### src/rtl/input_debounce.sv
// input_debounce: per-channel 2-flop synchronizer, debounce counter and
// stable-level tracker with registered one-cycle rise/fall pulses.
// Optional build macro INPUT_DEBOUNCE_BYPASS_EN removes the counters and
// follows the synchronized input directly (3-edge latency).
module input_debounce #(
  parameter int P_WIDTH     = 8,
  parameter int P_DB_CYCLES = 1000000
) (
  input  logic               I_CLK_100MHZ,
  input  logic               I_RST_N,
  input  logic [P_WIDTH-1:0] I_RAW,
  output logic [P_WIDTH-1:0] O_LEVEL,
  output logic [P_WIDTH-1:0] O_RISE,
  output logic [P_WIDTH-1:0] O_FALL,
  output logic               O_ANY_RISE
);

  if (P_DB_CYCLES < 2) begin : g_param_check
    $error("input_debounce: P_DB_CYCLES must be >= 2");
  end

  logic [P_WIDTH-1:0] s1_q, s2_q;
  logic [P_WIDTH-1:0] rise_q, fall_q;
  logic [P_WIDTH-1:0] rise_d, fall_d;
  logic               any_rise_q;

  // Two-flop synchronizer on every raw pin
  always_ff @(posedge I_CLK_100MHZ or negedge I_RST_N) begin
    if (!I_RST_N) begin
      s1_q <= '0;
      s2_q <= '0;
    end else begin
      s1_q <= I_RAW;
      s2_q <= s1_q;
    end
  end

`ifdef INPUT_DEBOUNCE_BYPASS_EN

  logic [P_WIDTH-1:0] level_q;

  // Edge detect on the synchronized input against its registered copy
  always_comb begin
    rise_d = s2_q & ~level_q;
    fall_d = ~s2_q & level_q;
  end

  // Registered level follows s2 one edge later
  always_ff @(posedge I_CLK_100MHZ or negedge I_RST_N) begin
    if (!I_RST_N) begin
      level_q <= '0;
    end else begin
      level_q <= s2_q;
    end
  end

  assign O_LEVEL = level_q;

`else

  localparam int P_CNT_W = $clog2(P_DB_CYCLES);
  localparam logic [P_CNT_W-1:0] CNT_LAST = P_CNT_W'(P_DB_CYCLES - 1);

  // State encodes {stable level, pending}
  typedef enum logic [1:0] {
    S_LO_STABLE = 2'b00,
    S_LO_PEND   = 2'b01,
    S_HI_STABLE = 2'b10,
    S_HI_PEND   = 2'b11
  } state_e;

  state_e             state_q [P_WIDTH];
  state_e             state_d [P_WIDTH];
  logic [P_CNT_W-1:0] cnt_q   [P_WIDTH];
  logic [P_CNT_W-1:0] cnt_d   [P_WIDTH];
  logic [P_WIDTH-1:0] lvl_cur, pend_cur, lvl_d;

  // Unpack state fields per channel
  always_comb begin
    lvl_cur  = '0;
    pend_cur = '0;
    for (int unsigned i = 0; i < P_WIDTH; i++) begin
      lvl_cur[i]  = state_q[i][1];
      pend_cur[i] = state_q[i][0];
    end
  end

  // Next state, counter and pulses. The pending bit is computed from s1
  // (the next s2) so it always equals s2 != level in the current cycle;
  // that keeps acceptance at k+1+P_DB_CYCLES and makes the "s2 still
  // differs" acceptance condition implicit in being pending.
  always_comb begin
    rise_d = '0;
    fall_d = '0;
    lvl_d  = lvl_cur;
    for (int unsigned i = 0; i < P_WIDTH; i++) begin
      cnt_d[i]   = '0;
      state_d[i] = state_q[i];
      if (pend_cur[i]) begin
        if (cnt_q[i] == CNT_LAST) begin
          lvl_d[i]  = s2_q[i];
          rise_d[i] = s2_q[i];
          fall_d[i] = ~s2_q[i];
        end else begin
          cnt_d[i] = cnt_q[i] + P_CNT_W'(1);
        end
      end
      state_d[i] = state_e'({lvl_d[i], s1_q[i] != lvl_d[i]});
    end
  end

  // Per-channel state and counter registers
  always_ff @(posedge I_CLK_100MHZ or negedge I_RST_N) begin
    if (!I_RST_N) begin
      for (int unsigned i = 0; i < P_WIDTH; i++) begin
        state_q[i] <= S_LO_STABLE;
        cnt_q[i]   <= '0;
      end
    end else begin
      for (int unsigned i = 0; i < P_WIDTH; i++) begin
        state_q[i] <= state_d[i];
        cnt_q[i]   <= cnt_d[i];
      end
    end
  end

  assign O_LEVEL = lvl_cur;

`endif

  // Registered one-cycle pulses and their OR-reduction
  always_ff @(posedge I_CLK_100MHZ or negedge I_RST_N) begin
    if (!I_RST_N) begin
      rise_q     <= '0;
      fall_q     <= '0;
      any_rise_q <= 1'b0;
    end else begin
      rise_q     <= rise_d;
      fall_q     <= fall_d;
      any_rise_q <= |rise_d;
    end
  end

  assign O_RISE     = rise_q;
  assign O_FALL     = fall_q;
  assign O_ANY_RISE = any_rise_q;

endmodule

### config.mk
export PLATFORM = ihp-sg13g2
export DESIGN_NAME = input_debounce
export DESIGN_NICKNAME = d
export VERILOG_FILES = /design/src/rtl/input_debounce.sv
export SDC_FILE = /design/constraint.sdc
export NUM_CORES = 1
export LEC_CHECK = 0
export BUFFER_PORTS_ARGS = -buffer_cell sg13g2_buf_4
export CORE_AREA = 20 20 286 289
export DETAILED_ROUTE_END_ITERATION = 8
export DIE_AREA = 0 0 306 309
export GPL_ROUTABILITY_DRIVEN = 0
export GPL_TIMING_DRIVEN = 0
export PLACE_DENSITY = 0.5
export SYNTH_ARGS = -nofsm -noshare
export SYNTH_HDL_FRONTEND = slang
export SYNTH_SLANG_ARGS = --single-unit
### constraint.sdc
create_clock -name I_CLK_100MHZ -period 1.5 [get_ports I_CLK_100MHZ]
set_input_delay 0.225 -clock I_CLK_100MHZ [delete_from_list [all_inputs] [get_ports I_CLK_100MHZ]]
set_output_delay 0.225 -clock I_CLK_100MHZ [all_outputs]
set_load 0.02 [all_outputs]
==> results of run 1 <==
## layer usage
layer / vias to the layer above / wire (um) / track usage
Metal5: - / 0 / 0
Metal4: 0 / 74 / 0
Metal3: 16 / 11800 / 0.0622
Metal2: 2782 / 14200 / 0.0877
Metal1: 3464 / - / -
## final timing paths
kind	startpoint	endpoint	slack [ns]
max reg2reg	cnt_q[148]	pend_cur[0]	0.10
min	s1_q[5]	s2_q[5]	0.21
max	cnt_q[148]	pend_cur[0]	0.10
min reg2reg	s1_q[5]	s2_q[5]	0.21
min in group asynchronous	I_RST_N	cnt_q[56]	0.34
max in group asynchronous	I_RST_N	O_LEVEL[0]	0.31
## worst max-delay path, stage by stage (launching register included)
cell and delay [ns]:
sg13g2_dfrbpq_1 0.17, sg13g2_buf_4 0.07, sg13g2_buf_1 0.14, sg13g2_or4_1 0.22
sg13g2_nor4_1 0.23, sg13g2_and4_2 0.26, sg13g2_a21o_1 0.10, sg13g2_xor2_1 0.09
## logic make-up (layout without fill, tap and decap cells)
group / Yosys count / count (layout) / share of synthesized area
and+or+nand+nor: 462 / 462 / 0.245
AOI/OAI and AO/OA: 13 / 13 / 0.00808
buffers and inverters: 73 / 197 / 0.0299
muxes: 3 / 3 / 0.00311
xor gates and xnor gates: 157 / 157 / 0.130
DFF: 209 / 209 / 0.584
## through the flow
step | setup WS, ns | hold WS (ns)
2_1_floorplan | 0.308 | 0.203
3_3_place_gp | -0.532 | 0.204
3_5_place_dp | -0.178 | 0.205
4_1_cts | 0.0515 | 0.206
5_1_grt | 0.000757 | 0.210
6_report | 0.105 | 0.210
## flip-flops by register name, summed over array words and instances (netlist names)
name and count:
cnt_q 160, O_FALL 8, O_LEVEL 8, O_RISE 8, pend_cur 8, s1_q 8
s2_q 8, O_ANY_RISE 1
## final cells by class
type	instances	share of cell area
inverter	28	0.00764
sequential	209	0.513
buffer	45	0.0186
clock buffer	34	0.0718
multi-input combinational	635	0.340
clock inverter	1	0.000273
timing repair buffer	89	0.0484
## cells in the final DEF (no fill, tap or decap), types with 4 or more instances in the layout
cell type / count
sg13g2_nand3_1: 50
sg13g2_nor3_1: 9
sg13g2_or2_1: 4
sg13g2_and4_1: 7
sg13g2_nand4_1: 50
sg13g2_buf_2: 9
sg13g2_nor2b_1: 25
sg13g2_inv_1: 29
sg13g2_buf_1: 79
sg13g2_and3_1: 8
sg13g2_buf_16: 29
sg13g2_nor4_1: 26
sg13g2_or4_1: 5
sg13g2_a21o_1: 5
sg13g2_xnor2_1: 85
sg13g2_nand2b_1: 10
sg13g2_xor2_1: 72
sg13g2_and2_1: 84
sg13g2_buf_8: 5
sg13g2_dfrbpq_1: 209
sg13g2_nand2_1: 67
sg13g2_buf_4: 38
sg13g2_nor4_2: 9
sg13g2_nor2_1: 93
sg13g2_dlygate4sd3_1: 8
sg13g2_o21ai_1: 5
sg13g2_nand3b_1: 5
sg13g2_or3_1: 4
## where the power goes
part | switching [mW] | internal (mW)
logic | 0.146 | 0.0962
registers | 0.0436 | 7.61
clock network | 1.62 | 3.04
total | 1.81 | 10.7
## what timing repair did
| action | CTS | global route |
|---|---|---|
| setup endpoints to repair | 1 | 7 |
| gates resized for setup | 2 | 3 |
| setup buffers | 0 | 2 |
| pin swaps | 0 | 3 |
| hold buffers | 8 | 0 |
| endpoints found under the hold margin | 8 | 0 |
==> metrics.md, run 1 <==
| Metric | Value |
|---|---|
| Time the final worst path needs with I/O delays and setup | `1.40 ns` |
| Total vias in the final route | `6262` |
| Synth Flop Type | `sg13g2_dfrbpq_1` |
| Via count of the first global-routing pass | `6748` |
| Count of routing violations after the opening detailed-route iteration | `217` |
| Non-filler instance count after layout | `1041` |
| Worst Path Required | `1.69 ns` |
| Peak ir drop on the vdd network | `7.32 mV` |
| Later-pin clock latency in the skew report | `0.31 ns` |
| Setup repair after global routing missed its margin | `no` |
| Fraction of layout instances using a drive strength above 1 | `0.0932` |
| Total wire length after detailed routing | `26.0 mm` |
| Critical-path maximum fanout | `8` |
| Worst clock skew on the final layout | `0.0142 ns` |
| Final hold viol count | `0` |
| Std-Cell Core Area | `70200 sq um` |
| Deepest level of the CTS H-tree | `2` |
| Initial DRT Pass Iterations | `4` |
| Largest net degree at the start of global routing | `9` |
| Avg WL per Cell | `25.0 um` |
| Cell count after synthesis | `917` |
| Run status | `finished clean` |
| X dimension of the die | `306 um` |
| Worst rel slew slack | `0.840` |
| CTS sink count | `209` |
| Synthesized area per cell | `19.1 sq um` |
| End-of-flow core utilization | `0.284` |
| Leakage power | `3240 nW` |
| Max Freq | `717 MHz` |
| Clock buffers created by TritonCTS | `32` |
| Net count of the finished layout | `1050` |
| YS warnings | `1` |
| Post-synth top area cell | `sg13g2_dfrbpq_1` |
| Number of buffers on the longest clock path | `3` |
| Placed Area | `18300 sq um` |
| Count of unresolved DRC violations after routing | `0` |
| Net count after synthesis | `927` |
| Number of flip-flops and latches in the synthesized netlist | `209` |
| Total negative slack for setup checks | `0 ns` |
| Average via count per standard cell | `6.02` |
| Largest cells by area after synthesis | `sg13g2_dfrbpq_1, sg13g2_xnor2_1, sg13g2_xor2_1` |
| Sequential element share of the synthesized area | `0.584` |
| Io pins | `35` |
| Most frequently used cell type in the post-synthesis netlist | `sg13g2_dfrbpq_1` |
| Slew Viols, Final | `0` |
| Storage cell area | `10200 sq um` |
| Final clock period utilization by the worst path | `0.930` |
| Clock tree from TritonCTS | `built` |
| Die area | `94600 sq um` |
| Number of unique standard cell types used by synthesis | `30` |
| Pwr Total | `12.6 mW` |
| Total setup violations reported at the end of the flow | `0` |
| Residual overflow from global routing | `0` |
| Signal arrival time at the worst endpoint | `1.58 ns` |
| Hold Path Depth | `0` |
| Synth top area share | `0.584` |
| Kind of critical path | `flop to flop` |
| Core Rows | `70` |
| Slew of the pin with the lowest slew margin | `0.402 ns` |
| Cell chosen for the clock root | `sg13g2_buf_8` |
| Area added between synthesis and finish | `13.9%` |
| Path type of the worst min-delay path | `flop to flop` |
| Critical path startpoint category | `flop` |
| # port buffers | `34` |
| Number of placed cells counting well taps | `996` |
| Synth top cells by count | `sg13g2_dfrbpq_1, sg13g2_nor2_1, sg13g2_xnor2_1` |
| R2R cell count | `7` |
| Filler cell count in the final layout | `4641` |
| Mapped Area | `17500 sq um` |
| Initial Utilization | `0.249` |
| Vertical die dimension | `309 um` |
| Tap cell instance count | `0` |
| Clk pin slew, worst setup/hold paths | `0.03 ns` |
| Combined area of the multi-input logic cells | `6790 sq um` |
| HPWL reported at the end of detailed placement | `18.8 mm` |
| Crit. End Element | `flop` |
| Total of max-cap violations | `0` |
| Pwr per Cell Area | `629 nW/um^2` |
| Final cell area excluding filler cells | `20000 sq um` |
| Number of nets with antenna violations after routing | `0` |
| Pins over their fanout limit | `0` |
| Overall fraction of global-route tracks in use | `0.0368` |
| Global-route wire length before repair | `42.3 mm` |
| Initial antenna violation count | `0` |
| Ant. Diodes | `0` |
Note: power is estimated with default switching activity, not from simulation.
==> run 2: changes to the inputs <==
- PLACE_DENSITY: 0.5 -> 0.47
==> run 2 against run 1 <==
Against the previous run:
- worst hold slack improved by 0.0039 ns
- clock skew decreased by 0.0056 ns
- cell count increased by 0.38%
- clock-buffer cell count unchanged
- worst setup slack improved by 0.0093 ns
- critical path depth decreased by 1
- largest cell class unchanged
- highest routed layer unchanged
- maximum frequency increased by 0.67%
- total power decreased by 0.15%
- cell area increased by 0.22%
- critical path type unchanged
==> metrics.md, run 2 (same netlist as run 1, synthesis figures left out) <==
| Metric | Value |
|---|---|
| Critical-path maximum fanout | `7 (was 8)` |
| Crit. End Element | `flop (unchanged)` |
| Slew of the pin with the lowest slew margin | `0.373 ns (was 0.402 ns)` |
| Commonest cells after routing, fill and taps aside | `sg13g2_dfrbpq_1, sg13g2_nor2_1, sg13g2_xnor2_1 (unchanged)` |
| Worst Path Required | `1.68 ns (was 1.69 ns)` |
| HPWL reported at the end of detailed placement | `19.5 mm (was 18.8 mm)` |
| Total of max-cap violations | `0 (unchanged)` |
| Total negative slack for setup checks | `0 ns (unchanged)` |
| Count of routing violations after the opening detailed-route iteration | `178 (was 217)` |
| Final hold viol count | `0 (unchanged)` |
| Leakage power | `3240 nW (about the same)` |
| Cell chosen for the clock root | `sg13g2_buf_8 (unchanged)` |
| Path type of the worst min-delay path | `flop to flop (unchanged)` |
| Max Freq | `721 MHz (was 717 MHz)` |
| Final cell area excluding filler cells | `20000 sq um (about the same)` |
| Io pins | `35 (unchanged)` |
| Hold Path Depth | `0 (unchanged)` |
| Combinational share of power | `0.020 (was 0.019)` |
| End-of-flow core utilization | `0.285 (was 0.284)` |
| Combined area of the multi-input logic cells | `6800 sq um (was 6790 sq um)` |
| Residual overflow from global routing | `0 (unchanged)` |
| Largest register by flop count | `cnt_q (unchanged)` |
| Global-route wire length before repair | `43.4 mm (was 42.3 mm)` |
| Max FFs per register | `160 (unchanged)` |
| Switching part of the total power | `0.143 (was 0.144)` |
| Cells traversed along the worst timing path | `nand4_1 > buf_4 > nor4_1 > and4_2 > a21o_1 > xor2_1 (was buf_4 > buf_1 > or4_1 > nor4_1 > and4_2 > a21o_1 > xor2_1)` |
| Core Rows | `70 (unchanged)` |
| Number of nets with antenna violations after routing | `0 (unchanged)` |
| Time the final worst path needs with I/O delays and setup | `1.39 ns (was 1.40 ns)` |
| Vertical die dimension | `309 um (unchanged)` |
| # port buffers | `34 (unchanged)` |
| Worst flop-to-flop path startpoint | `cnt_q[100] (was cnt_q[148])` |
| Later-pin clock latency in the skew report | `0.30 ns (was 0.31 ns)` |
| Initial DRT Pass Iterations | `4 (unchanged)` |
| Signal arrival time at the worst endpoint | `1.57 ns (was 1.58 ns)` |
| Deepest level of the CTS H-tree | `2 (unchanged)` |
| Final setup slack of the worst path | `0.114 ns (was 0.105 ns)` |
| Most common cell after layout, fill and taps aside | `sg13g2_dfrbpq_1 (unchanged)` |
| Total net switching power | `1.80 mW (was 1.81 mW)` |
| Slowest cell on the critical path | `sg13g2_and4_2 (unchanged)` |
| Avg WL per Cell | `25.9 um (was 25.0 um)` |
| End of the worst register-to-register path | `pend_cur[2] (was pend_cur[0])` |
| Peak per-stage delay on the critical path | `0.32 ns (was 0.26 ns)` |
| Count of unresolved DRC violations after routing | `0 (unchanged)` |
| Kind of critical path | `flop to flop (unchanged)` |
| Placed Area | `18400 sq um (was 18300 sq um)` |
| Worst clock skew on the final layout | `0.00869 ns (was 0.0142 ns)` |
| Fraction of layout instances using a drive strength above 1 | `0.0957 (was 0.0932)` |
| Sequential fraction of design power | `0.610 (was 0.609)` |
| Via count of the first global-routing pass | `6770 (was 6748)` |
| Filler cell count in the final layout | `4623 (was 4641)` |
| Total wire length after detailed routing | `27.1 mm (was 26.0 mm)` |
| Pwr per Cell Area | `627 nW/um^2 (was 629 nW/um^2)` |
| Critical path startpoint category | `flop (unchanged)` |
| Clk pin slew, worst setup/hold paths | `0.03 ns (about the same)` |
| CTS sink count | `209 (unchanged)` |
| Tap cell instance count | `0 (unchanged)` |
| End of the worst hold path | `s2_q[5] (unchanged)` |
| Area added between synthesis and finish | `14.2% (was 13.9%)` |
| Worst hold path startpoint | `s1_q[5] (unchanged)` |
| Worst rel slew slack | `0.851 (was 0.840)` |
| X dimension of the die | `306 um (unchanged)` |
| Storage cell area | `10200 sq um (unchanged)` |
| Part of the power in the clock network | `0.370 (was 0.371)` |
| Clock tree from TritonCTS | `built (unchanged)` |
| Peak ir drop on the vdd network | `10.7 mV (was 7.32 mV)` |
| Pins over their fanout limit | `0 (unchanged)` |
| Setup repair after global routing missed its margin | `no (unchanged)` |
| Ant. Diodes | `0 (unchanged)` |
| Die area | `94600 sq um (unchanged)` |
| Largest net degree at the start of global routing | `9 (unchanged)` |
| Number of buffers on the longest clock path | `3 (unchanged)` |
| Net count of the finished layout | `1054 (was 1050)` |
| Worst setup slack for register-to-register paths | `0.11 ns (was 0.10 ns)` |
| Run status | `finished clean (unchanged)` |
| Internal portion of total power | `10.7 mW (about the same)` |
| Average via count per standard cell | `6.03 (was 6.02)` |
| R2R cell count | `6 (was 7)` |
| Total vias in the final route | `6305 (was 6262)` |
| Clock buffers created by TritonCTS | `32 (unchanged)` |
| Initial antenna violation count | `0 (unchanged)` |
| Std-Cell Core Area | `70200 sq um (unchanged)` |
| Final clock period utilization by the worst path | `0.924 (was 0.930)` |
| Slew Viols, Final | `0 (unchanged)` |
| Total setup violations reported at the end of the flow | `0 (unchanged)` |
| Worst slack at placement | `-0.264 ns (was -0.178 ns)` |
| Initial Utilization | `0.249 (unchanged)` |
| Overall fraction of global-route tracks in use | `0.0377 (was 0.0368)` |
run 2: power by group through the flow:
stage                     registers (mW)  clock network, mW  logic (mW)
after CTS                           7.66               4.74       0.254
after global routing                7.66               4.94       0.281
after detailed placement            7.72                  0       0.244
after floorplan                     7.71                  0      0.0960
after global placement              7.74                  0       0.210
final                               7.66               4.64       0.248
run 2: how the worst max path moves through the flow:
stage	from	end	slack [ns]
5_1_grt	cnt_q[100]	pend_cur[2]	0.01
3_3_place_gp	I_RST_N	cnt_q[105]	-0.50
2_1_floorplan	cnt_q[120]	cnt_q[139]	0.31
3_5_place_dp	I_RST_N	O_RISE[5]	-0.26
4_1_cts	cnt_q[100]	O_ANY_RISE	0.04
6_report	cnt_q[100]	pend_cur[2]	0.11
run 2: layout make-up:
class | count | share of cell area
Buffer | 45 | 0.0186
Clock buffer | 34 | 0.0717
Clock inverter | 1 | 0.000272
Inverter | 28 | 0.00762
Multi-Input combinational cell | 635 | 0.340
Sequential cell | 209 | 0.512
Timing Repair Buffer | 93 | 0.0499
run 2: routing by layer:
layer	vias up	track usage	wire (um)
Metal1	3465	-	-
Metal2	2826	0.0900	14600
Metal3	14	0.0635	12500
Metal4	0	0	21
Metal5	-	0	0
run 2: per-stage QoR:
stage	total power, mW	instances	hold WS [ns]
6_report	12.5	1045	0.214
5_1_grt	12.9	1045	0.219
4_1_cts	12.7	1037	0.000589
3_5_place_dp	7.96	997	0.207
3_3_place_gp	7.95	951	0.207
2_1_floorplan	7.81	917	0.203
run 2: repair_timing:
action,4_1_cts,5_1_grt
hold endpoints to repair,5,3
setup buffers,0,5
gates cloned,0,0
gates resized for setup,2,5
endpoints found under the setup margin,2,12
pin swaps,0,1
hold buffers,5,3
run 2: worst max-delay path: cells and delay by family, from the launching register on:
family	cells	cell delay, ns
buffers and inverters	1	0.12
DFF	1	0.22
AOI/OAI and AO/OA	1	0.12
xor gates and xnor gates	1	0.09
and+or+nand+nor	3	0.71
==> run 3: changes to the inputs <==
- MAX_ROUTING_LAYER: not set -> Metal4
==> run 3 against run 2 <==
Against the previous run:
- clock-buffer cell count stayed put
- largest cell class unchanged
- critical path type unchanged
- critical endpoint unchanged
- global-route usage is 1.5 points higher
- sequential power hardly changed
- routed wire length is 0.54% lower
- clock skew is 0.0011 ns lower
- first-iteration DRC count is 2.8% higher
==> metrics.md, run 3 (same netlist as run 1, synthesis figures left out) <==
| Metric | Value |
|---|---|
| Number of nets with antenna violations after routing | `0 (unchanged)` |
| Count of routing violations after the opening detailed-route iteration | `183 (was 178)` |
| Crit. End Element | `flop (unchanged)` |
| Core Rows | `70 (unchanged)` |
| Overall fraction of global-route tracks in use | `0.0524 (was 0.0377)` |
| Peak per-stage delay on the critical path | `0.31 ns (was 0.32 ns)` |
| Via count of the first global-routing pass | `6800 (was 6770)` |
| Pwr per Cell Area | `628 nW/um^2 (was 627 nW/um^2)` |
| HPWL reported at the end of detailed placement | `19.5 mm (unchanged)` |
| Total setup violations reported at the end of the flow | `0 (unchanged)` |
| Residual overflow from global routing | `0 (unchanged)` |
| Setup repair after global routing missed its margin | `no (unchanged)` |
| Vertical die dimension | `309 um (unchanged)` |
| Worst clock skew on the final layout | `0.00758 ns (was 0.00869 ns)` |
| Initial antenna violation count | `0 (unchanged)` |
| Avg WL per Cell | `25.8 um (was 25.9 um)` |
| Path type of the worst min-delay path | `flop to flop (unchanged)` |
| # port buffers | `34 (unchanged)` |
| Global-route wire length before repair | `43.5 mm (was 43.4 mm)` |
| Run status | `finished clean (unchanged)` |
| Commonest cells after routing, fill and taps aside | `sg13g2_dfrbpq_1, sg13g2_nor2_1, sg13g2_xnor2_1 (unchanged)` |
| Average via count per standard cell | `6.05 (was 6.03)` |
| Std-Cell Core Area | `70200 sq um (unchanged)` |
| Ant. Diodes | `0 (unchanged)` |
| Total wire length after detailed routing | `27.0 mm (was 27.1 mm)` |
| Time the final worst path needs with I/O delays and setup | `1.37 ns (was 1.39 ns)` |
| Tap cell instance count | `0 (unchanged)` |
| Final hold viol count | `0 (unchanged)` |
| Area added between synthesis and finish | `14.1% (was 14.2%)` |
| Final clock period utilization by the worst path | `0.913 (was 0.924)` |
| Io pins | `35 (unchanged)` |
| Final cell area excluding filler cells | `20000 sq um (about the same)` |
| Most common cell after layout, fill and taps aside | `sg13g2_dfrbpq_1 (unchanged)` |
| Pins over their fanout limit | `0 (unchanged)` |
| Cells traversed along the worst timing path | `nand4_1 > buf_4 > nor4_1 > and4_2 > a21o_1 > xor2_1 (unchanged)` |
| Critical path startpoint category | `flop (unchanged)` |
| End-of-flow core utilization | `0.285 (about the same)` |
| Max FFs per register | `160 (unchanged)` |
| Kind of critical path | `flop to flop (unchanged)` |
| Worst Path Required | `1.68 ns (about the same)` |
| Die area | `94600 sq um (unchanged)` |
| Later-pin clock latency in the skew report | `0.30 ns (about the same)` |
| Largest net degree at the start of global routing | `9 (unchanged)` |
| Net count of the finished layout | `1053 (was 1054)` |
| Count of unresolved DRC violations after routing | `0 (unchanged)` |
| Fraction of layout instances using a drive strength above 1 | `0.0958 (was 0.0957)` |
| Worst setup slack for register-to-register paths | `0.13 ns (was 0.11 ns)` |
| Clk pin slew, worst setup/hold paths | `0.03 ns (about the same)` |
| Critical-path maximum fanout | `7 (unchanged)` |
| Max Freq | `730 MHz (was 721 MHz)` |
| Clock tree from TritonCTS | `built (unchanged)` |
| Number of buffers on the longest clock path | `3 (unchanged)` |
| Clock buffers created by TritonCTS | `32 (unchanged)` |
| Slew of the pin with the lowest slew margin | `0.376 ns (was 0.373 ns)` |
| Total vias in the final route | `6321 (was 6305)` |
| Initial Utilization | `0.249 (unchanged)` |
| Slew Viols, Final | `0 (unchanged)` |
| Signal arrival time at the worst endpoint | `1.55 ns (was 1.57 ns)` |
| Total of max-cap violations | `0 (unchanged)` |
| Worst rel slew slack | `0.850 (was 0.851)` |
| Deepest level of the CTS H-tree | `2 (unchanged)` |
| Filler cell count in the final layout | `4624 (was 4623)` |
| Largest register by flop count | `cnt_q (unchanged)` |
| Initial DRT Pass Iterations | `4 (unchanged)` |
| Leakage power | `3240 nW (about the same)` |
| Peak ir drop on the vdd network | `10.8 mV (was 10.7 mV)` |
| Cell chosen for the clock root | `sg13g2_buf_8 (unchanged)` |
| CTS sink count | `209 (unchanged)` |
| Placed Area | `18400 sq um (unchanged)` |
| Total negative slack for setup checks | `0 ns (unchanged)` |
| Slowest cell on the critical path | `sg13g2_and4_2 (unchanged)` |
| X dimension of the die | `306 um (unchanged)` |
[run 3: final cells by class]
class / instances / area, sq um / share of cell area
Timing Repair Buffer: 92 / 991 / 0.0495
Clock inverter: 1 / 5.44 / 0.000272
Multi-Input combinational cell: 635 / 6800 / 0.340
Sequential cell: 209 / 10200 / 0.512
Inverter: 28 / 152 / 0.00762
Clock buffer: 34 / 1430 / 0.0717
Buffer: 45 / 372 / 0.0186
[run 3: through the flow]
step                      hold slack [ns]  setup WS, ns  cells  total power, mW
after floorplan                     0.203         0.308    917             7.81
after global placement              0.207        -0.503    951             7.95
after detailed placement            0.207        -0.264    997             7.96
after CTS                        0.000589        0.0369   1037             12.7
after global routing                0.219        0.0140   1044             12.9
final                               0.214         0.130   1044             12.5
[run 3: final timing paths]
kind                               end       start  cells after the start
max in group asynchronous   O_LEVEL[6]     I_RST_N                      6
min in group asynchronous    cnt_q[89]     I_RST_N                      3
hold reg to reg                s2_q[5]     s1_q[5]                      0
hold / removal                 s2_q[5]     s1_q[5]                      0
setup / recovery           pend_cur[2]  cnt_q[100]                      6
setup reg to reg           pend_cur[2]  cnt_q[100]                      6
[run 3: layer usage]
metal   track usage  routed length, um  part of all wire
Metal5            -                  0                 0
Metal2       0.0909              14500              0.54
Metal4            0                 76            0.0028
Metal3       0.0633              12400              0.46
[run 3: power breakdown]
group | switching, mW | internal, mW | total, mW
Combinational | 0.151 | 0.0968 | 0.247
Clock | 1.60 | 3.04 | 4.64
Sequential | 0.0442 | 7.61 | 7.66
[run 3: repair_timing]
item / CTS / global route
pin swaps: 0 / 1
hold buffers: 5 / 3
setup buffers: 0 / 4
endpoints found under the hold margin: 5 / 3
resized for setup: 2 / 5
setup endpoints to repair: 2 / 12
[run 3: critical path: cells and delay by family (launching register included)]
kind | cells | cell delay (ns)
simple gates | 3 | 0.70
flops | 1 | 0.22
buf+inv | 1 | 0.12
compound gates | 1 | 0.12
xor+xnor | 1 | 0.09
